**src/rtl/div16x8_seq.sv**
```systemverilog
// Sequential radix-2 restoring divider: 2*DW-bit dividend / DW-bit divisor, one quotient bit
// per clock. Optional DIV_SELFCHECK_EN adds chk_err, a multiply-back check of each result.
module div16x8_seq #(
   parameter int unsigned DW = 8
) (
   input  logic            clk,
   input  logic            rst,
   input  logic            in_valid,
   output logic            in_ready,
   input  logic [2*DW-1:0] dividend,
   input  logic [DW-1:0]   divisor,
   output logic            out_valid,
   input  logic            out_ready,
   output logic [DW-1:0]   quot,
   output logic [DW-1:0]   rem,
   output logic            div_zero,
`ifdef DIV_SELFCHECK_EN
   output logic            ovf,
   output logic            chk_err
`else
   output logic            ovf
`endif
);

   localparam logic [DW-1:0] LastStep = DW'(DW - 1);

   typedef enum logic [1:0] {StIdle, StCalc, StDone} state_e;

   state_e state_q, state_d;

   logic [DW-1:0] p_q, p_d;
   logic [DW-1:0] sh_q, sh_d;
   logic [DW-1:0] cnt_q, cnt_d;
   logic [DW-1:0] dvsr_q, dvsr_d;
   logic [DW-1:0] quot_q, quot_d;
   logic [DW-1:0] rem_q, rem_d;
   logic          div_zero_q, div_zero_d;
   logic          ovf_q, ovf_d;

   logic          accept;
   logic          is_zero;
   logic          is_ovf;
   logic [DW:0]   p_shift;
   logic [DW-1:0] p_sub;
   logic [DW-1:0] p_step;
   logic          q_bit;

   assign accept  = in_valid && (state_q == StIdle);
   assign is_zero = (divisor == '0);
   assign is_ovf  = (dividend[2*DW-1:DW] >= divisor);

   // The stored partial remainder is always below the divisor, so DW bits hold it; only the
   // shifted value P' needs the extra bit. The subtraction is modular since its result < divisor.
   assign p_shift = {p_q, sh_q[DW-1]};
   assign q_bit   = (p_shift >= {1'b0, dvsr_q});
   assign p_sub   = p_shift[DW-1:0] - dvsr_q;
   assign p_step  = q_bit ? p_sub : p_shift[DW-1:0];

   // State register
   always_ff @(posedge clk) begin
      if (rst) begin
         state_q <= StIdle;
      end else begin
         state_q <= state_d;
      end
   end

   // Next-state logic
   always_comb begin
      state_d = state_q;
      unique case (state_q)
         StIdle: begin
            if (in_valid) begin
               state_d = (is_zero || is_ovf) ? StDone : StCalc;
            end
         end
         StCalc: begin
            if (cnt_q == LastStep) begin
               state_d = StDone;
            end
         end
         StDone: begin
            if (out_ready) begin
               state_d = StIdle;
            end
         end
         default: state_d = StIdle;
      endcase
   end

   // Output logic
   always_comb begin
      in_ready  = (state_q == StIdle);
      out_valid = (state_q == StDone);
   end

   assign quot     = quot_q;
   assign rem      = rem_q;
   assign div_zero = div_zero_q;
   assign ovf      = ovf_q;

   always_comb begin
      p_d        = p_q;
      sh_d       = sh_q;
      cnt_d      = cnt_q;
      dvsr_d     = dvsr_q;
      quot_d     = quot_q;
      rem_d      = rem_q;
      div_zero_d = div_zero_q;
      ovf_d      = ovf_q;
      if (accept) begin
         dvsr_d     = divisor;
         p_d        = dividend[2*DW-1:DW];
         sh_d       = dividend[DW-1:0];
         cnt_d      = '0;
         quot_d     = '0;
         rem_d      = '0;
         div_zero_d = 1'b0;
         ovf_d      = 1'b0;
         if (is_zero) begin
            quot_d     = '1;
            rem_d      = dividend[DW-1:0];
            div_zero_d = 1'b1;
         end else if (is_ovf) begin
            quot_d = '1;
            ovf_d  = 1'b1;
         end
      end else if (state_q == StCalc) begin
         p_d   = p_step;
         sh_d  = {sh_q[DW-2:0], q_bit};
         cnt_d = cnt_q + 1'b1;
         if (cnt_q == LastStep) begin
            quot_d = {sh_q[DW-2:0], q_bit};
            rem_d  = p_step;
         end
      end
   end

   always_ff @(posedge clk) begin
      if (rst) begin
         p_q        <= '0;
         sh_q       <= '0;
         cnt_q      <= '0;
         dvsr_q     <= '0;
         quot_q     <= '0;
         rem_q      <= '0;
         div_zero_q <= 1'b0;
         ovf_q      <= 1'b0;
      end else begin
         p_q        <= p_d;
         sh_q       <= sh_d;
         cnt_q      <= cnt_d;
         dvsr_q     <= dvsr_d;
         quot_q     <= quot_d;
         rem_q      <= rem_d;
         div_zero_q <= div_zero_d;
         ovf_q      <= ovf_d;
      end
   end

`ifdef DIV_SELFCHECK_EN
   logic [2*DW-1:0] dvd_q, dvd_d;
   logic [2*DW:0]   chk_sum;

   always_comb begin
      dvd_d = dvd_q;
      if (accept) begin
         dvd_d = dividend;
      end
   end

   always_ff @(posedge clk) begin
      if (rst) begin
         dvd_q <= '0;
      end else begin
         dvd_q <= dvd_d;
      end
   end

   always_comb begin
      chk_sum = {{(DW+1){1'b0}}, quot_q} * {{(DW+1){1'b0}}, dvsr_q}
              + {{(DW+1){1'b0}}, rem_q};
      chk_err = out_valid && !div_zero_q && !ovf_q
             && ((chk_sum != {1'b0, dvd_q}) || (rem_q >= dvsr_q));
   end
`endif

endmodule
```
**config.mk**
```make
export PLATFORM = ihp-sg13g2
export DESIGN_NAME = div16x8_seq
export DESIGN_NICKNAME = d
export VERILOG_FILES = /design/src/rtl/div16x8_seq.sv
export SDC_FILE = /design/constraint.sdc
export NUM_CORES = 1
export LEC_CHECK = 0
export BUFFER_PORTS_ARGS = -buffer_cell sg13g2_buf_4
export CAP_MARGIN = 20
export CORE_MARGIN = 24
export CORE_UTILIZATION = 59
export CTS_CLUSTER_SIZE = 4
export DETAILED_ROUTE_END_ITERATION = 10
export PLACE_DENSITY = 0.82
export SYNTH_ARGS = -nofsm -noshare
export SYNTH_HDL_FRONTEND = slang
export SYNTH_SLANG_ARGS = --single-unit
```
**constraint.sdc**
```tcl
create_clock -name clk -period 1.95 [get_ports clk]
set_clock_uncertainty 0.05 [all_clocks]
set_input_delay 0 -clock clk [delete_from_list [all_inputs] [get_ports clk]]
set_output_delay 0 -clock clk [all_outputs]
set_load 0.005 [all_outputs]
```
**ihp-sg13g2_excerpts/config.mk**
```make
# Excerpt of ihp-sg13g2/config.mk
# A value set with ?= is a default, which the design's own settings replace.
export DONT_USE_CELLS += \
sg13g2_lgcp_1 \
sg13g2_sighold \
sg13g2_slgcp_1 \
sg13g2_dfrbp_2
export CORE_MARGIN ?= 17.5
export PLACE_DENSITY ?= 0.65
export MIN_ROUTING_LAYER    ?= Metal2
export MAX_ROUTING_LAYER    ?= Metal5
```
**ihp-sg13g2_excerpts/tech.lef**
```lef
# Excerpt of ihp-sg13g2/lef/sg13g2_tech.lef
LAYER Metal1
  TYPE ROUTING ;
  DIRECTION HORIZONTAL ;
  PITCH 0.42 ;
  WIDTH 0.16 ;
END Metal1
LAYER Metal2
  TYPE ROUTING ;
  DIRECTION VERTICAL ;
  PITCH 0.48 ;
  WIDTH 0.20 ;
END Metal2
LAYER Metal3
  TYPE ROUTING ;
  DIRECTION HORIZONTAL ;
  PITCH 0.42 ;
  WIDTH 0.20 ;
END Metal3
LAYER Metal4
  TYPE ROUTING ;
  DIRECTION VERTICAL ;
  PITCH 0.48 ;
  WIDTH 0.20 ;
END Metal4
LAYER Metal5
  TYPE ROUTING ;
  DIRECTION HORIZONTAL ;
  PITCH 0.42 ;
  WIDTH 0.20 ;
END Metal5
# Excerpt of ihp-sg13g2/lef/sg13g2_stdcell.lef
SITE CoreSite
  CLASS CORE ;
  SIZE 0.48 BY 3.78 ;
END CoreSite
```
**ihp-sg13g2_excerpts/setRC.tcl**
```tcl
# Excerpt of ihp-sg13g2/setRC.tcl
# kohm/um and pF/um, for estimates until the routed wires are extracted.
set_layer_rc -layer Metal2 -resistance 2.53519E-03 -capacitance 1.69121E-04
set_layer_rc -layer Metal3 -resistance 1.54329E-03 -capacitance 1.82832E-04
set_layer_rc -layer Metal4 -resistance 6.31424E-04 -capacitance 1.66454E-04
set_layer_rc -layer Metal5 -resistance 6.84051E-04 -capacitance 8.57431E-05
set_wire_rc -signal -resistance 2.07259E-03 -capacitance 1.73072E-04
set_wire_rc -clock -resistance 2.48603E-03 -capacitance 1.44812E-04
```
**ihp-sg13g2_excerpts/cells.lib**
```liberty
/* Excerpt of the cell library that the flow read, with its values unchanged. It holds, for a
   selection of cell families, the type with the most instances after synthesis of the first run.
   Some cells of the worst setup path after layout of the first run are included. Some of that
   path's arcs have their delay table, in full. Of an arc's conditions, only those that set its
   delay on the path are kept. Everything else is left out. */
/* ihp-sg13g2/lib/sg13g2_stdcell_typ_1p20V_25C.lib */
library (sg13g2_stdcell_typ_1p20V_25C) {
  delay_model : table_lookup;
  capacitive_load_unit (1,pf);
  leakage_power_unit : "1pW";
  time_unit : "1ns";
  voltage_unit : "1V";
  nom_temperature : 25;
  nom_voltage : 1.2;
  operating_conditions (sg13g2_stdcell_typ_1p20V_25C) {
    process : 1;
    temperature : 25;
    voltage : 1.2;
  }
  lu_table_template (TIMING_DELAY_7x7ds1) {
    variable_1 : input_net_transition;
    variable_2 : total_output_net_capacitance;
  }
  cell (sg13g2_a21oi_1) {
    area : 9.072;
    cell_leakage_power : 114.477;
    pin (Y) {
      direction : "output";
      function : "!((A1*A2)+B1)";
    }
    pin (A1) {
      direction : "input";
      capacitance : 0.00301392;
    }
    pin (A2) {
      direction : "input";
      capacitance : 0.00304949;
    }
    pin (B1) {
      direction : "input";
      capacitance : 0.00287829;
    }
  }
  cell (sg13g2_a221oi_1) {
    area : 14.5152;
    pin (Y) {
      direction : "output";
      function : "!((A1*A2)+(B1*B2)+C1)";
      timing () {
        related_pin : "B2";
        timing_sense : negative_unate;
        timing_type : combinational;
        when : "(A1 * !A2 * B1 * !C1)";
        cell_fall (TIMING_DELAY_7x7ds1) {
          index_1 ("0.0186, 0.0966, 0.174, 0.3294, 0.6408, 1.263, 2.5074");
          index_2 ("0.001, 0.0234, 0.039, 0.0648, 0.108, 0.18, 0.3");
          values ( \
            "0.0498867, 0.144557, 0.208951, 0.315094, 0.492748, 0.787983, 1.27972", \
            "0.0800068, 0.18212, 0.247017, 0.353326, 0.530963, 0.826473, 1.31815", \
            "0.100425, 0.214726, 0.282057, 0.389489, 0.567224, 0.862767, 1.35506", \
            "0.129374, 0.268733, 0.343758, 0.457696, 0.638548, 0.934714, 1.42675", \
            "0.1694, 0.353987, 0.444873, 0.575019, 0.771857, 1.07811, 1.5724", \
            "0.220905, 0.479876, 0.597688, 0.762222, 0.994104, 1.3355, 1.85523", \
            "0.286116, 0.650508, 0.818112, 1.03769, 1.33628, 1.75066, 2.34459" \
          );
        }
      }
    }
    pin (A1) {
      direction : "input";
      capacitance : 0.00296655;
    }
    pin (A2) {
      direction : "input";
      capacitance : 0.00300247;
    }
    pin (B1) {
      direction : "input";
      capacitance : 0.00292453;
    }
    pin (B2) {
      direction : "input";
      capacitance : 0.00302059;
    }
    pin (C1) {
      direction : "input";
      capacitance : 0.0028559;
    }
  }
  cell (sg13g2_dfrbpq_1) {
    area : 48.9888;
    cell_leakage_power : 510.516;
    pin (Q) {
      direction : "output";
      function : "IQ";
    }
    pin (CLK) {
      direction : "input";
      capacitance : 0.00276968;
    }
    pin (D) {
      direction : "input";
      capacitance : 0.00141962;
    }
    pin (RESET_B) {
      direction : "input";
      capacitance : 0.00508666;
    }
    ff (IQ,IQN) {
      clear : "RESET_B'";
      clocked_on : "CLK";
      next_state : "D";
    }
  }
  cell (sg13g2_nand2_1) {
    area : 7.2576;
    cell_leakage_power : 81.2456;
    pin (Y) {
      direction : "output";
      function : "!(A*B)";
    }
    pin (A) {
      direction : "input";
      capacitance : 0.00288593;
    }
    pin (B) {
      direction : "input";
      capacitance : 0.00297812;
    }
  }
  cell (sg13g2_nand2_2) {
    area : 10.8864;
    pin (Y) {
      direction : "output";
      function : "!(A*B)";
      timing () {
        related_pin : "A";
        timing_sense : negative_unate;
        timing_type : combinational;
        cell_fall (TIMING_DELAY_7x7ds1) {
          index_1 ("0.0186, 0.0966, 0.174, 0.3294, 0.6408, 1.263, 2.5074");
          index_2 ("0.001, 0.0468, 0.078, 0.1296, 0.216, 0.36, 0.6");
          values ( \
            "0.027759, 0.128487, 0.194985, 0.3049, 0.488909, 0.795165, 1.30555", \
            "0.0486642, 0.169885, 0.237191, 0.347275, 0.531201, 0.837848, 1.34838", \
            "0.0604594, 0.205843, 0.277278, 0.388975, 0.572965, 0.879277, 1.39052", \
            "0.0763355, 0.262417, 0.345925, 0.467489, 0.655471, 0.962134, 1.4726", \
            "0.099341, 0.346731, 0.452737, 0.598365, 0.809961, 1.12933, 1.64114", \
            "0.131764, 0.467953, 0.607116, 0.796369, 1.05556, 1.42464, 1.97195", \
            "0.178595, 0.631576, 0.82412, 1.07624, 1.41814, 1.88283, 2.53313" \
          );
        }
      }
    }
    pin (A) {
      direction : "input";
      capacitance : 0.00559162;
    }
    pin (B) {
      direction : "input";
      capacitance : 0.00571313;
    }
  }
  cell (sg13g2_nor2_1) {
    area : 7.2576;
    cell_leakage_power : 82.9235;
    pin (Y) {
      direction : "output";
      function : "!(A+B)";
    }
    pin (A) {
      direction : "input";
      capacitance : 0.00304068;
    }
    pin (B) {
      direction : "input";
      capacitance : 0.00291906;
    }
  }
  cell (sg13g2_nor2b_1) {
    area : 9.072;
    pin (Y) {
      direction : "output";
      function : "!(A+!B_N)";
      timing () {
        related_pin : "B_N";
        timing_sense : positive_unate;
        timing_type : combinational;
        cell_rise (TIMING_DELAY_7x7ds1) {
          index_1 ("0.0186, 0.0966, 0.174, 0.3294, 0.6408, 1.263, 2.5074");
          index_2 ("0.001, 0.0234, 0.039, 0.0648, 0.108, 0.18, 0.3");
          values ( \
            "0.0718906, 0.203199, 0.292994, 0.441362, 0.689935, 1.10338, 1.79305", \
            "0.105429, 0.236985, 0.327056, 0.475574, 0.724119, 1.13847, 1.82787", \
            "0.126989, 0.258726, 0.348764, 0.49739, 0.746092, 1.15988, 1.85035", \
            "0.15766, 0.290193, 0.380441, 0.529099, 0.777586, 1.19165, 1.88131", \
            "0.199678, 0.335331, 0.425212, 0.574097, 0.822785, 1.23694, 1.92687", \
            "0.257633, 0.399417, 0.489182, 0.638048, 0.887326, 1.3009, 1.99071", \
            "0.33249, 0.488753, 0.578974, 0.728364, 0.977157, 1.39116, 2.08124" \
          );
        }
      }
    }
    pin (A) {
      direction : "input";
      capacitance : 0.00292348;
    }
    pin (B_N) {
      direction : "input";
      capacitance : 0.00226593;
    }
  }
}
```
# After elaboration in Yosys (flattened, before gate mapping)
# Cells that the tools add are included.
dict set report word_totals {
  ram_bits 0
  output_inout_bits 20
  mem_count 0
  word_cells 50
  mem_bits_ro 0
  latch_bits 0
  regBits 52
}
dict set report op_classes {
  div 0
  bitwise 0
  n_eq_ne 6
  order_cmp 2
  multipliers 0
  shift 0
  mux 22
  reduce_logical 9
  addsub 2
}
# cell n
set op_table {}
lappend op_table {{two-way mux 8 bit} 14}
lappend op_table {{greater-or-equal comparator 9 x 8 -> 1 bit} 1}
lappend op_table {{adder 8 x 1 -> 8 bit (second input constant)} 1}
lappend op_table {{== test 8 x 3 -> 1 bit (second input constant)} 1}
lappend op_table {{greater-or-equal comparator 8 bit} 1}
lappend op_table {{logical NOT 8 bit} 1}
lappend op_table {{two-way mux 2 bit} 4}
lappend op_table {{subtractor 8 bit} 1}
lappend op_table {{one-hot mux 2 bit (3 select lines)} 1}
lappend op_table {{!= test 2 bit (second input constant)} 2}
lappend op_table {{nonzero test 2 bit} 2}
lappend op_table {{two-way mux 1 bit} 3}
lappend op_table {{AND reduction 3 bit} 1}
lappend op_table {{== test 2 x 1 -> 1 bit (second input constant)} 1}
lappend op_table {{== test 2 bit (second input constant)} 1}
lappend op_table {{logical NOT 2 bit} 1}
lappend op_table {{!= test 2 x 1 -> 1 bit (second input constant)} 1}
lappend op_table {{AND reduction 2 bit} 1}
lappend op_table {{OR reduction 2 bit} 1}
lappend op_table {{logical AND 1 bit} 1}
lappend op_table {{logical OR 1 bit} 1}

# Depth between registers and ports, before layout
# Gate-level depths: netlist of the first run.
dict set report logic_depth {
  depth_word 5
  mapped_depth 9
  depth_no_buf 7
}

# Least setup slack after synthesis of the first run
# OpenSTA, ideal clock, no wires.
dict set report synth_timing {
  path_kind {register to register}
  from {reg sh_q[7]}
  to {reg rem_q[2], in the netlist rem[2]}
  n_path_buf 2
  t_arrival_ns 1.246
  t_required_ns 1.772
  slack_ns 0.526
  path_stages_with_launch 10
  synth_period_minus_slack_ns 1.424
  setup_ns 0.128
  path_cell_list {dfrbpq_1 nor2b_1 a221oi_1 buf_4 o21ai_1 a21o_1 buf_8 a21oi_1 mux2_2 o21ai_1}
}
dict set report synth_via {
  elab_chain_cells 5
}
# item line_no
set synth_lines {}
lappend synth_lines {{from (decl)} 32} ;# logic [DW-1:0] sh_q, sh_d;
lappend synth_lines {{from (signal assigned)} 142} ;# sh_q <= '0;
lappend synth_lines {{from (signal assigned)} 151} ;# sh_q <= sh_d;
lappend synth_lines {{subtractor 8 bit or greater-or-equal comparator 9 x 8 -> 1 bit (tied branches)} {56, 55}}
lappend synth_lines {{two-way mux 8 bit *} 57} ;# assign p_step = q_bit ? p_sub : p_shift[DW-1:0];
lappend synth_lines {{two-way mux 8 bit *} 132} ;# if (cnt_q == LastStep) begin
lappend synth_lines {{two-way mux 8 bit *} 128} ;# end else if (state_q == StCalc) begin
lappend synth_lines {{two-way mux 8 bit *} 111} ;# if (accept) begin
lappend synth_lines {{to (signal assigned)} 155} ;# rem_q <= rem_d;
lappend synth_lines {{to (decl)} 36} ;# logic [DW-1:0] rem_q, rem_d;
# Mark *: on every way between the ends. The rest lies on a longest branch, timed or not. The select of a mux whose other input is x is not followed.
# A chain may end at the register's enable or synchronous reset.

# Worst setup path in the final report of the first run
dict set report layout_timing {
  from {reg dvsr_q[0]}
  to {reg p_q[3]}
}
dict set report layout_via {
  elab_chain_cells 4
}
# item line_no
set layout_lines {}
lappend layout_lines {{from (decl)} 34} ;# logic [DW-1:0] dvsr_q, dvsr_d;
lappend layout_lines {{from (signal assigned)} 153} ;# dvsr_q <= dvsr_d;
lappend layout_lines {{subtractor 8 bit or greater-or-equal comparator 9 x 8 -> 1 bit (tied branches)} {56, 55}}
lappend layout_lines {{two-way mux 8 bit *} 57}
lappend layout_lines {{two-way mux 8 bit *} 128}
lappend layout_lines {{two-way mux 8 bit *} 111}
lappend layout_lines {{to (signal assigned)} 150} ;# p_q <= p_d;
lappend layout_lines {{to (decl)} 31} ;# logic [DW-1:0] p_q, p_d;
# Marks and branches as above.

# Cells and area after synthesis of the first run, for the excerpt's cell types
# cell_type n total_area_um2
set synth_cells_by_type {}
lappend synth_cells_by_type {dfrbpq_1 52 2547.4}
lappend synth_cells_by_type {a21oi_1 51 462.7}
lappend synth_cells_by_type {nand2_1 46 333.8}
lappend synth_cells_by_type {nor2_1 36 261.3}
lappend synth_cells_by_type {nor2b_1 17 154.2}
lappend synth_cells_by_type {a221oi_1 10 145.2}
lappend synth_cells_by_type {nand2_2 1 10.9}
lappend synth_cells_by_type {{other types (29)} 222 2425.6}
lappend synth_cells_by_type {total 435 6341.0}

# Slew, load and delay along the final worst setup path of the first run
# With extracted wires. A load is pins plus wire; the timer also models wire resistance, so a delay can differ from the table's value at that load.
dict set report layout_path_start {
  path_kind {register to register}
  launch_clock_arrival_ns 0.2298
}
# cell_type arc edge_in_out input_wire_delay_ns input_transition_ns fanout load_pF cell_delay_ns out_arrival_ns
set layout_arcs {}
lappend layout_arcs {dfrbpq_1 {CLK to Q} {rise to rise} 0.0000 0.0536 3 0.0142 0.2117 0.4414}
lappend layout_arcs {nor2b_1 {B_N to Y} {rise to rise} 0.0002 0.0662 3 0.0142 0.1700 0.6117}
lappend layout_arcs {a221oi_1 {B2 to Y} {rise to fall} 0.0001 0.1382 3 0.0154 0.1607 0.7724}
lappend layout_arcs {o21ai_1 {A1 to Y} {fall to rise} 0.0002 0.1346 5 0.0268 0.2927 1.0653}
lappend layout_arcs {a21o_1 {A2 to X} {rise to rise} 0.0005 0.2897 8 0.0367 0.2802 1.3461}
lappend layout_arcs {buf_1 {A to X} {rise to rise} 0.0006 0.1580 2 0.0099 0.1261 1.4728}
lappend layout_arcs {nand2_2 {A to Y} {rise to fall} 0.0000 0.0524 3 0.0138 0.0673 1.5401}
lappend layout_arcs {a221oi_1 {B1 to Y} {fall to rise} 0.0000 0.0677 1 0.0064 0.1613 1.7014}
lappend layout_arcs {a221oi_1 {B1 to Y} {rise to fall} 0.0001 0.1490 1 0.0052 0.1126 1.8141}
dict set report layout_path_end {
  t_arrival_ns 1.8141
  t_required_ns 1.9917
  slack_ns 0.1775
}

==> qor.log, run 1 <==
qor: global_route.largest_net_degree_at_the_start_of_global_routing 9
qor: critical_path.required 1.99 ns
qor: yosys.synth_top_cells_by_count 52 x sg13g2_dfrbpq_1, 51 x sg13g2_a21oi_1, 46 x sg13g2_nand2_1
qor: power.internal_power 0.00201 W
qor: yosys.synth_ff_type sg13g2_dfrbpq_1
qor: route.via_per_inst 5.96
qor: clock_tree.clkSlewWorstSetupHoldPaths 0.05 ns
qor: yosys.synth.distinct_cells 36
qor: route.detailedRoute.firstIterationViolations 327
qor: power.peak_supply_drop 3.75 mV
qor: power.sw_frac_of_total 0.232
qor: critical_path.worst_r2r_startpoint dvsr_q[0]
qor: critical_path.cp_endpoint p_q[3]
qor: timing.final_period_minus_worst_setup_slack 1.77 ns
qor: floorplanning.row_count 26
qor: global_route.grt_first_pass_wirelength 22,000 um
qor: global_route.grt_usage 0.0817
qor: timing.tightestPinTransition 0.404 ns
qor: global_route.grt_overflow_total 0
qor: timing.maxSlewViolCount 0
qor: route.vias 3,415
qor: clock_tree.root_buffer sg13g2_buf_4
qor: power.power-per-cell-area 335 nW/um^2
qor: floorplanning.start_util 0.625
qor: critical_path.critical_path_s_slowest_cell sg13g2_o21ai_1
qor: clock_tree.hold_buffers 25
qor: clock_tree.clk_latency 0.23 ns
qor: cells_and_area.layout-area-overhead-vs-synth 23.5%
qor: critical_path.critical-path-max-stage-delay 0.29 ns
qor: floorplanning.die_area 23,000 sq um
qor: yosys.synth_area_leaders sg13g2_dfrbpq_1 40%, sg13g2_a21oi_1 7.3%, sg13g2_nand2_1 5.3%
qor: power.power.share.combinational 0.234
qor: route.detail-route-antenna-nets 0
qor: power.net-switching-power 0.000608 W
qor: timing.finalWorstSetupSlack 0.178 ns
qor: floorplanning.tap_cells 0
qor: cells_and_area.num-nets-final 599
qor: critical_path.reg2regPathDepth 8
qor: hold_path.hold_start dividend[1]
qor: clock_tree.cts_tree built
qor: clock_tree.tritoncts_num_sinks 52
qor: critical_path.critical_path.startpoint_type flop
qor: critical_path.timing.critical_path.arrival 1.81 ns
qor: yosys.ys_seq_area_frac 0.402
qor: clock_tree.clockBufferDepth 2
qor: timing.top_achievable_clock_speed 564 MHz
qor: yosys.synthesis.area 6340 sq um
qor: clock_tree.cts_made_buffers 9
qor: floorplanning.top_level_ports 48
qor: power.leakage_power_total 192 nW
qor: place.place_ws 0.261 ns
qor: critical_path.crit_path_start dvsr_q[0]
qor: route.first_pass_iters 4
qor: yosys.ys_warn_count 1
qor: critical_path.critPathMaxFanout 8
qor: critical_path.r2r-end p_q[3]
qor: critical_path.regToRegSetupSlack 0.18 ns
qor: timing.max_slew_margin 0.839
qor: yosys.synth-seq-cells 52
qor: cells_and_area.num_antenna_cells 0
qor: route.wl_per_cell 23.9 um
qor: place.replace_congestion 0.491
qor: floorplanning.floorplan.die.width 152 um
qor: cells_and_area.layout-drive-gt1-share 0.110
qor: timing.drv_fanout 0
qor: power.seq_power_share 0.609
qor: global_route.grt_pass1_vias 3,372
qor: critical_path.end_kind flop
qor: critical_path.critical_path.most_common_cell sg13g2_a221oi_1
qor: route.detail_route.drc_violations 0
qor: yosys.post_synth_inst_count 435
qor: clock_tree.cts-htree-levels 3
qor: critical_path.cell_chain_critical_path nor2b_1 -> a221oi_1 -> o21ai_1 -> a21o_1 -> buf_1 -> nand2_2 -> a221oi_1 -> a221oi_1
qor: floorplanning.placeable_core_region 10,100 sq um
qor: timing.setup_tns 0 ns
qor: clock_tree.postCtsSetupRepairBufs 0
qor: timing.setup_violations 0
qor: flow_run.drv_cap 0
qor: critical_path.critPathKind flop to flop
qor: clock_tree.number_of_gates_resized_after_cts 0
qor: yosys.yosys.cell_count.top_type sg13g2_dfrbpq_1
qor: timing.hold_violations 0
qor: place.dp.final_hpwl 10,600 um
qor: timing.rsz_0062_raised_after_global_routing no
qor: yosys.post_synth.cell_area_avg 14.6 sq um
qor: timing.post-route-period-util 0.909
qor: global_route.grt_antenna_before_repair 0
qor: power.share_clk_of_total_power 0.157
qor: yosys.synthDominantCellAreaShare 0.402
qor: yosys.synthDominantAreaCellType sg13g2_dfrbpq_1
qor: floorplanning.floorplan.die.height 152 um
qor: hold_path.min-delay-path-class primary input to flop
qor: route.postRouteWirelength 13,700 um
qor: place.placement.io_buffers 47
qor: status.run_status complete, no violations
## kinds of logic after synthesis
kind of cell	share of synthesized area
AO/OA/AOI/OAI	0.176
XOR/XNOR	0.0298
buffers and inverters	0.0718
flip-flops	0.402
multiplexers	0.0461
other	0.00114
AND/OR/NAND/NOR	0.274
## routing by layer
layer   vias up  global-route usage  wire [um]
Metal5        -                   0          0
Metal4        0             0.00618        893
Metal3      133               0.120       5670
Metal2     1514               0.212       7120
Metal1     1768                   -          -
## worst max-delay path, delay by kind of cell, from the launching register on
family                 cells  cell delay (ns)
AOI/OAI and AO/OA          5             1.00
and+or+nand+nor            2             0.24
DFF                        1             0.21
buffers and inverters      1             0.13
## power groups by stage
stage | clock network (W) | logic, W | registers (W)
global placement | 0 | 0.000554 | 0.00161
floorplan | 0 | 0.000430 | 0.00160
detailed placement | 0 | 0.000569 | 0.00162
global route | 0.000471 | 0.000680 | 0.00160
finish | 0.000411 | 0.000614 | 0.00160
CTS | 0.000424 | 0.000605 | 0.00160
## how the worst min path moves through the flow
stage                endpoint  slack, ns  depth (start not counted)
global route           rem[1]       0.01                          4
finish                 rem[1]       0.02                          4
CTS                    rem[1]      0.008                          4
detailed placement    sh_q[1]       0.12                          2
floorplan           dvsr_q[0]       0.06                          2
global placement      sh_q[1]       0.12                          2
## cell type report
cell class,count,area [sq um]
Tie cell,52,377
Sequential cell,52,2550
Inverter,17,92.5
Timing Repair Buffer,105,1330
Clock inverter,4,21.8
Clock buffer,9,131
Multi-Input combinational cell,334,3330
Fill cell,451,2310
## metrics by stage
stage               cell area [sq um]  instances  utilization  hold slack [ns]  power [W]
CTS                              7830        573        0.772          0.00808    0.00262
global route                     7830        573        0.772           0.0145    0.00275
finish                           7830        573        0.772           0.0201    0.00262
detailed placement               7270        535        0.717            0.122    0.00219
global placement                 7270        535        0.717            0.120    0.00217
floorplan                        6710        486            -           0.0558    0.00203
## flip-flops by register name, summed over array words and instances (netlist names), 2 cells and up
register / flops
cnt_q: 8
dvsr_q: 8
p_q: 8
quot: 8
rem: 8
sh_q: 8
state_q: 2
## placed cells by master, fill, tap and decap left out, types with 10 or more instances in the layout
| cell | n |
|---|---|
| sg13g2_a21oi_1 | 51 |
| sg13g2_a221oi_1 | 10 |
| sg13g2_and2_1 | 12 |
| sg13g2_and3_1 | 11 |
| sg13g2_buf_1 | 32 |
| sg13g2_buf_4 | 56 |
| sg13g2_dfrbpq_1 | 52 |
| sg13g2_dlygate4sd3_1 | 25 |
| sg13g2_inv_1 | 21 |
| sg13g2_mux2_1 | 15 |
| sg13g2_nand2_1 | 46 |
| sg13g2_nand2b_1 | 17 |
| sg13g2_nand3_1 | 20 |
| sg13g2_nor2_1 | 36 |
| sg13g2_nor2b_1 | 17 |
| sg13g2_o21ai_1 | 35 |
| sg13g2_tiehi | 52 |
(Power assumes the default switching activity.)
==> run 2, diff against run 1 <==
==> constraint.sdc (replaced) <==
create_clock -name clk -period 1.95 [get_ports clk]
set_clock_uncertainty 0.05 [all_clocks]
set_input_delay 0.195 -clock clk [delete_from_list [all_inputs] [get_ports clk]]
set_output_delay 0.195 -clock clk [all_outputs]
set_load 0.005 [all_outputs]
==> run 2 against run 1 <==
  * Critical path depth unchanged
  * Largest power group unchanged
  * Final area down 5.1%
  * Critical path type unchanged
  * Setup slack improved by 0.0019 ns
  * Combinational power fell by 5.7%
  * Flip-flop and latch count did not move
==> qor.log, run 2 (synthesis results as in run 1) <==
qor: timing.tightestPinTransition 0.379 ns
qor: timing.final_period_minus_worst_setup_slack 1.77 ns
qor: clock_tree.postCtsSetupRepairBufs 0
qor: clock_tree.cts_tree built
qor: place.numPlacedInstances 536
qor: cells_and_area.layout-area-overhead-vs-synth 17.2%
qor: flow_run.drv_cap 0
qor: floorplanning.placeable_core_region 10,100 sq um
qor: clock_tree.cts_made_buffers 9
qor: cells_and_area.num-nets-final 575
qor: critical_path.critPathKind flop to flop
qor: timing.max_slew_margin 0.849
qor: cells_and_area.seq_area 2550 sq um
qor: timing.post-route-period-util 0.908
qor: power.sw_frac_of_total 0.235
qor: power.net-switching-power 0.000609 W
qor: floorplanning.floorplan.die.height 152 um
qor: route.postRouteWirelength 13,100 um
qor: global_route.grt_usage 0.0796
qor: hold_path.min-delay-path-class primary input to flop
qor: hold_path.hold_path_depth 2
qor: power.power-per-cell-area 349 nW/um^2
qor: clock_tree.cts-htree-levels 3
qor: power.peak_supply_drop 4.66 mV
qor: route.via_per_inst 5.97
qor: clock_tree.root_buffer sg13g2_buf_4
qor: power.power.share.combinational 0.223
qor: cells_and_area.layout-drive-gt1-share 0.115
qor: route.vias 3,280
qor: critical_path.end_kind flop
qor: route.wl_per_cell 23.9 um
qor: timing.rsz_0062_raised_after_global_routing no
qor: cells_and_area.mostFrequentLayoutCell sg13g2_buf_4
qor: power.leakage_power_total 207 nW
qor: timing.drv_fanout 0
qor: floorplanning.row_count 26
qor: route.first_pass_iters 4
qor: cells_and_area.num_antenna_cells 0
qor: clock_tree.clkSlewWorstSetupHoldPaths 0.05 ns
qor: power.share_clk_of_total_power 0.161
qor: global_route.largest_net_degree_at_the_start_of_global_routing 9
qor: floorplanning.tap_cells 0
qor: global_route.grt_pass1_vias 3,349
qor: floorplanning.top_level_ports 48
qor: cells_and_area.multi_input_area 3330 sq um
qor: status.run_status complete, no violations
qor: place.dp.final_hpwl 10,700 um
qor: clock_tree.tritoncts_num_sinks 52
qor: clock_tree.clockBufferDepth 2
qor: place.replace_congestion 0.499
qor: place.placement.io_buffers 47
qor: timing.hold_violations 0
qor: floorplanning.die_area 23,000 sq um
qor: critical_path.required 2.00 ns
qor: clock_tree.hold_buffers 0
qor: floorplanning.floorplan.die.width 152 um
qor: critical_path.timing.critical_path.arrival 1.83 ns
qor: power.seq_power_share 0.615
qor: timing.setup_violations 0
qor: cells_and_area.n_fill_cell 495
qor: clock_tree.number_of_gates_resized_after_cts 0
qor: global_route.grt_overflow_total 0
qor: global_route.grt_first_pass_wirelength 21,500 um
qor: critical_path.critPathMaxFanout 8
qor: timing.whs 0.0639 ns
qor: global_route.grt_antenna_before_repair 0
qor: cells_and_area.layout.cells.most_common_list 56 x sg13g2_buf_4, 52 x sg13g2_dfrbpq_1, 52 x sg13g2_tiehi
qor: timing.setup_tns 0 ns
qor: timing.maxSlewViolCount 0
qor: clock_tree.clk_latency 0.24 ns
qor: critical_path.critical_path.startpoint_type flop
qor: route.detail-route-antenna-nets 0
qor: cells_and_area.post_layout_nonfiller_instances 549
qor: power.internal_power 0.00199 W
qor: critical_path.reg2regPathDepth 8
qor: route.detailedRoute.firstIterationViolations 311
qor: route.detail_route.drc_violations 0
qor: timing.top_achievable_clock_speed 565 MHz
qor: floorplanning.start_util 0.625
## run 2: final timing paths
| path | start | end | slack [ns] |
|---|---|---|---|
| worst max-delay path | dvsr_q[0] | p_q[3] | 0.18 |
| worst min-delay path | rst | sh_q[1] | 0.06 |
| worst max register to register | dvsr_q[0] | p_q[3] | 0.18 |
| worst min register to register | ovf | ovf | 0.25 |
## run 2: cell type report
| class | count | share of cell area |
|---|---|---|
| multi-input cells | 334 | 0.448 |
| flip-flops and latches | 52 | 0.343 |
| repair buffers | 81 | 0.125 |
| tie cells | 52 | 0.0508 |
| clock buffers | 9 | 0.0176 |
| inverters | 17 | 0.0125 |
| clock inverters | 4 | 0.00293 |
## run 2: through the flow
stage	worst slack, ns	util	cell area, sq um	power (W)
detailed placement	0.210	0.718	7280	0.00219
CTS	0.197	0.733	7430	0.00260
global placement	0.340	0.718	7280	0.00217
global route	0.0147	0.733	7430	0.00272
floorplan	0.526	-	6710	0.00203
finish	0.179	0.733	7430	0.00259
## run 2: worst max-delay path: stages, from the launching register on
cell and delay [ns]:
sg13g2_dfrbpq_1 0.20, sg13g2_nor2b_1 0.17, sg13g2_a221oi_1 0.17, sg13g2_o21ai_1 0.28, sg13g2_a21o_1 0.29, sg13g2_buf_1 0.13
sg13g2_nand2_2 0.07, sg13g2_a221oi_1 0.17, sg13g2_a221oi_1 0.10
## run 2: power by group through the flow
| stage | clock, W | combinational, W | sequential [W] |
|---|---|---|---|
| after CTS | 0.000427 | 0.000574 | 0.00160 |
| final | 0.000419 | 0.000579 | 0.00160 |
| after global placement | 0 | 0.000554 | 0.00161 |
| after floorplan | 0 | 0.000430 | 0.00160 |
| after global routing | 0.000467 | 0.000648 | 0.00160 |
| after detailed placement | 0 | 0.000571 | 0.00162 |
## run 2: per-layer routing
| metal | GRT usage | routed length, um |
|---|---|---|
| Metal4 | 0.00328 | 685 |
| Metal3 | 0.120 | 5540 |
| Metal2 | 0.205 | 6910 |
| Metal5 | 0 | 0 |
==> run 3, diff against run 2 <==
==> constraint.sdc (replaced) <==
create_clock -name clk -period 1.75 [get_ports clk]
set_clock_uncertainty 0.05 [all_clocks]
set_input_delay 0.175 -clock clk [delete_from_list [all_inputs] [get_ports clk]]
set_output_delay 0.175 -clock clk [all_outputs]
set_load 0.005 [all_outputs]
==> run 3 against run 2 <==
  * Fmax grew 5.6%
  * Register-to-register slack lost 0.11 ns
  * Critical path depth rose by 2
  * Wire length increased by 4.4%
  * Via count grew 3.2%
  * Final area up 1.0%
  * Non-clock buffer count grew 9
  * Setup slack got worse by 0.11 ns
  * First-iteration DRC count up 35%
  * Total power rose by 13%
  * Largest cell class unchanged
  * Largest power group unchanged
==> qor.log, run 3 (synthesis results as in run 1) <==
qor: cells_and_area.layout-drive-gt1-share 0.124
qor: route.metal4_routed_wl 731 um
qor: critical_path.end_kind flop
qor: critical_path.reg2regPathDepth 10
qor: route.detailedRoute.firstIterationViolations 419
qor: hold_path.min-delay-path-class primary input to flop
qor: timing.post-route-period-util 0.958
qor: flow_run.drv_cap 0
qor: clock_tree.tritoncts_num_sinks 52
qor: floorplanning.placeable_core_region 10,100 sq um
qor: cells_and_area.mostFrequentLayoutCell sg13g2_buf_4
qor: floorplanning.die_area 23,000 sq um
qor: timing.max_slew_margin 0.864
qor: critical_path.critPathKind flop to flop
qor: place.placement.io_buffers 47
qor: route.vias 3,386
qor: critical_path.critPathMaxFanout 5
qor: global_route.grt_first_pass_wirelength 21,600 um
qor: power.internal_power 0.00223 W
qor: place.dp.final_hpwl 10,800 um
qor: timing.maxSlewViolCount 0
qor: global_route.grt_usage 0.0808
qor: cells_and_area.num_antenna_cells 0
qor: power.power.share.combinational 0.230
qor: cells_and_area.seq_area 2550 sq um
qor: cells_and_area.multi_input_area 3330 sq um
qor: power.leakage_power_total 205 nW
qor: floorplanning.floorplan.die.height 152 um
qor: global_route.largest_net_degree_at_the_start_of_global_routing 9
qor: floorplanning.tap_cells 0
qor: floorplanning.floorplan.die.width 152 um
qor: cells_and_area.layout-area-overhead-vs-synth 18.4%
qor: power.sw_frac_of_total 0.241
qor: cells_and_area.layout.core_utilization 0.740
qor: place.numPlacedInstances 541
qor: clock_tree.clk_latency 0.24 ns
qor: power.net-switching-power 0.000708 W
qor: power.peak_supply_drop 6.67 mV
qor: cells_and_area.n_fill_cell 472
qor: clock_tree.root_buffer sg13g2_buf_4
qor: timing.top_achievable_clock_speed 596 MHz
qor: critical_path.timing.critical_path.arrival 1.74 ns
qor: floorplanning.start_util 0.625
qor: timing.hold_violations 0
qor: timing.tightestPinTransition 0.341 ns
qor: clock_tree.clkSlewWorstSetupHoldPaths 0.06 ns
qor: route.metal2Wirelength 7220 um
qor: critical_path.required 1.81 ns
qor: route.detail-route-antenna-nets 0
qor: critical_path.cp_endpoint p_q[4]
qor: clock_tree.clockBufferDepth 2
qor: route.dr_wl_metal3 5690 um
qor: timing.setup_violations 0
qor: power.seq_power_share 0.606
qor: critical_path.r2r-end p_q[4]
qor: global_route.grt_pass1_vias 3,323
qor: global_route.grt_antenna_before_repair 0
qor: route.via_per_inst 6.07
qor: route.wl_per_cell 24.6 um
qor: critical_path.critical_path.startpoint_type flop
qor: route.detail_route.drc_violations 0
qor: timing.drv_fanout 0
qor: global_route.grt_overflow_total 0
qor: cells_and_area.num-nets-final 584
qor: place.replace_congestion 0.504
qor: critical_path.worst_r2r_startpoint dvsr_q[1]
qor: clock_tree.cts_tree built
qor: floorplanning.top_level_ports 48
qor: cells_and_area.layout.cells.most_common_list 56 x sg13g2_buf_4, 52 x sg13g2_dfrbpq_1, 52 x sg13g2_tiehi
qor: status.run_status complete, no violations
qor: clock_tree.cts-htree-levels 3
qor: clock_tree.hold_buffers 0
qor: power.power-per-cell-area 391 nW/um^2
qor: critical_path.regToRegSetupSlack 0.07 ns
qor: critical_path.crit_path_start dvsr_q[1]
qor: clock_tree.cts_made_buffers 9
qor: timing.final_period_minus_worst_setup_slack 1.68 ns
qor: cells_and_area.post_layout_nonfiller_instances 558
qor: route.postRouteWirelength 13,700 um
qor: floorplanning.row_count 26
qor: power.share_clk_of_total_power 0.164
qor: route.first_pass_iters 5
==> run 3: through the flow <==
step / area, sq um / hold slack, ns / setup TNS, ns / setup WS (ns) / power (W)
2_1_floorplan: 6710 / 0.220 / 0 / 0.326 / 0.00226
3_3_place_gp: 7320 / 0.232 / 0 / 0.122 / 0.00243
3_5_place_dp: 7320 / 0.243 / 0 / 0.0737 / 0.00245
4_1_cts: 7470 / 0.0295 / 0 / 0.0483 / 0.00292
5_1_grt: 7510 / 0.0149 / -0.0545 / -0.0310 / 0.00307
6_report: 7510 / 0.0434 / 0 / 0.0728 / 0.00293
==> run 3: worst max-delay path, cell delays in order, from the launching register on <==
cell	delay, ns
sg13g2_dfrbpq_1	0.21
sg13g2_nand2b_1	0.12
sg13g2_a221oi_1	0.17
sg13g2_buf_2	0.15
sg13g2_buf_1	0.14
sg13g2_o21ai_1	0.13
sg13g2_buf_1	0.10
sg13g2_a21o_1	0.11
sg13g2_a22oi_1	0.13
sg13g2_mux2_1	0.19
sg13g2_o21ai_1	0.04
==> run 3: final cells by class <==
type                            count  share of cell area
Clock inverter                      4             0.00290
Clock buffer                        9              0.0174
Timing Repair Buffer               90               0.134
Tie cell                           52              0.0503
Sequential cell                    52               0.339
Multi-Input combinational cell    334               0.444
Inverter                           17              0.0123
==> run 3: power by group through the flow <==
stage                     logic, W  registers, W  clock network [W]
after floorplan           0.000479       0.00178                  0
after global placement    0.000629       0.00180                  0
after detailed placement  0.000649       0.00180                  0
after CTS                 0.000654       0.00178           0.000490
after global routing      0.000745       0.00178           0.000538
final                     0.000676       0.00178           0.000481
==> run 3: timing repair <==
item,CTS,global route
endpoints found under the setup margin,0,15
resized for setup,0,2
setup buffers,0,4
==> run 3: how the worst min path moves through the flow <==
stage	start	endpoint	depth (start not counted)
2_1_floorplan	ovf	ovf	2
3_3_place_gp	ovf	ovf	2
3_5_place_dp	ovf	ovf	2
4_1_cts	rst	p_q[3]	2
5_1_grt	rst	p_q[3]	2
6_report	rst	p_q[3]	2
==> run 3: per-layer routing <==
layer | up-vias | global-route usage | share of wire
Metal1 | 1736 | - | -
Metal2 | 1503 | 0.212 | 0.53
Metal3 | 135 | 0.119 | 0.42
Metal4 | 12 | 0.00348 | 0.053
Metal5 | - | 0 | 0.0038
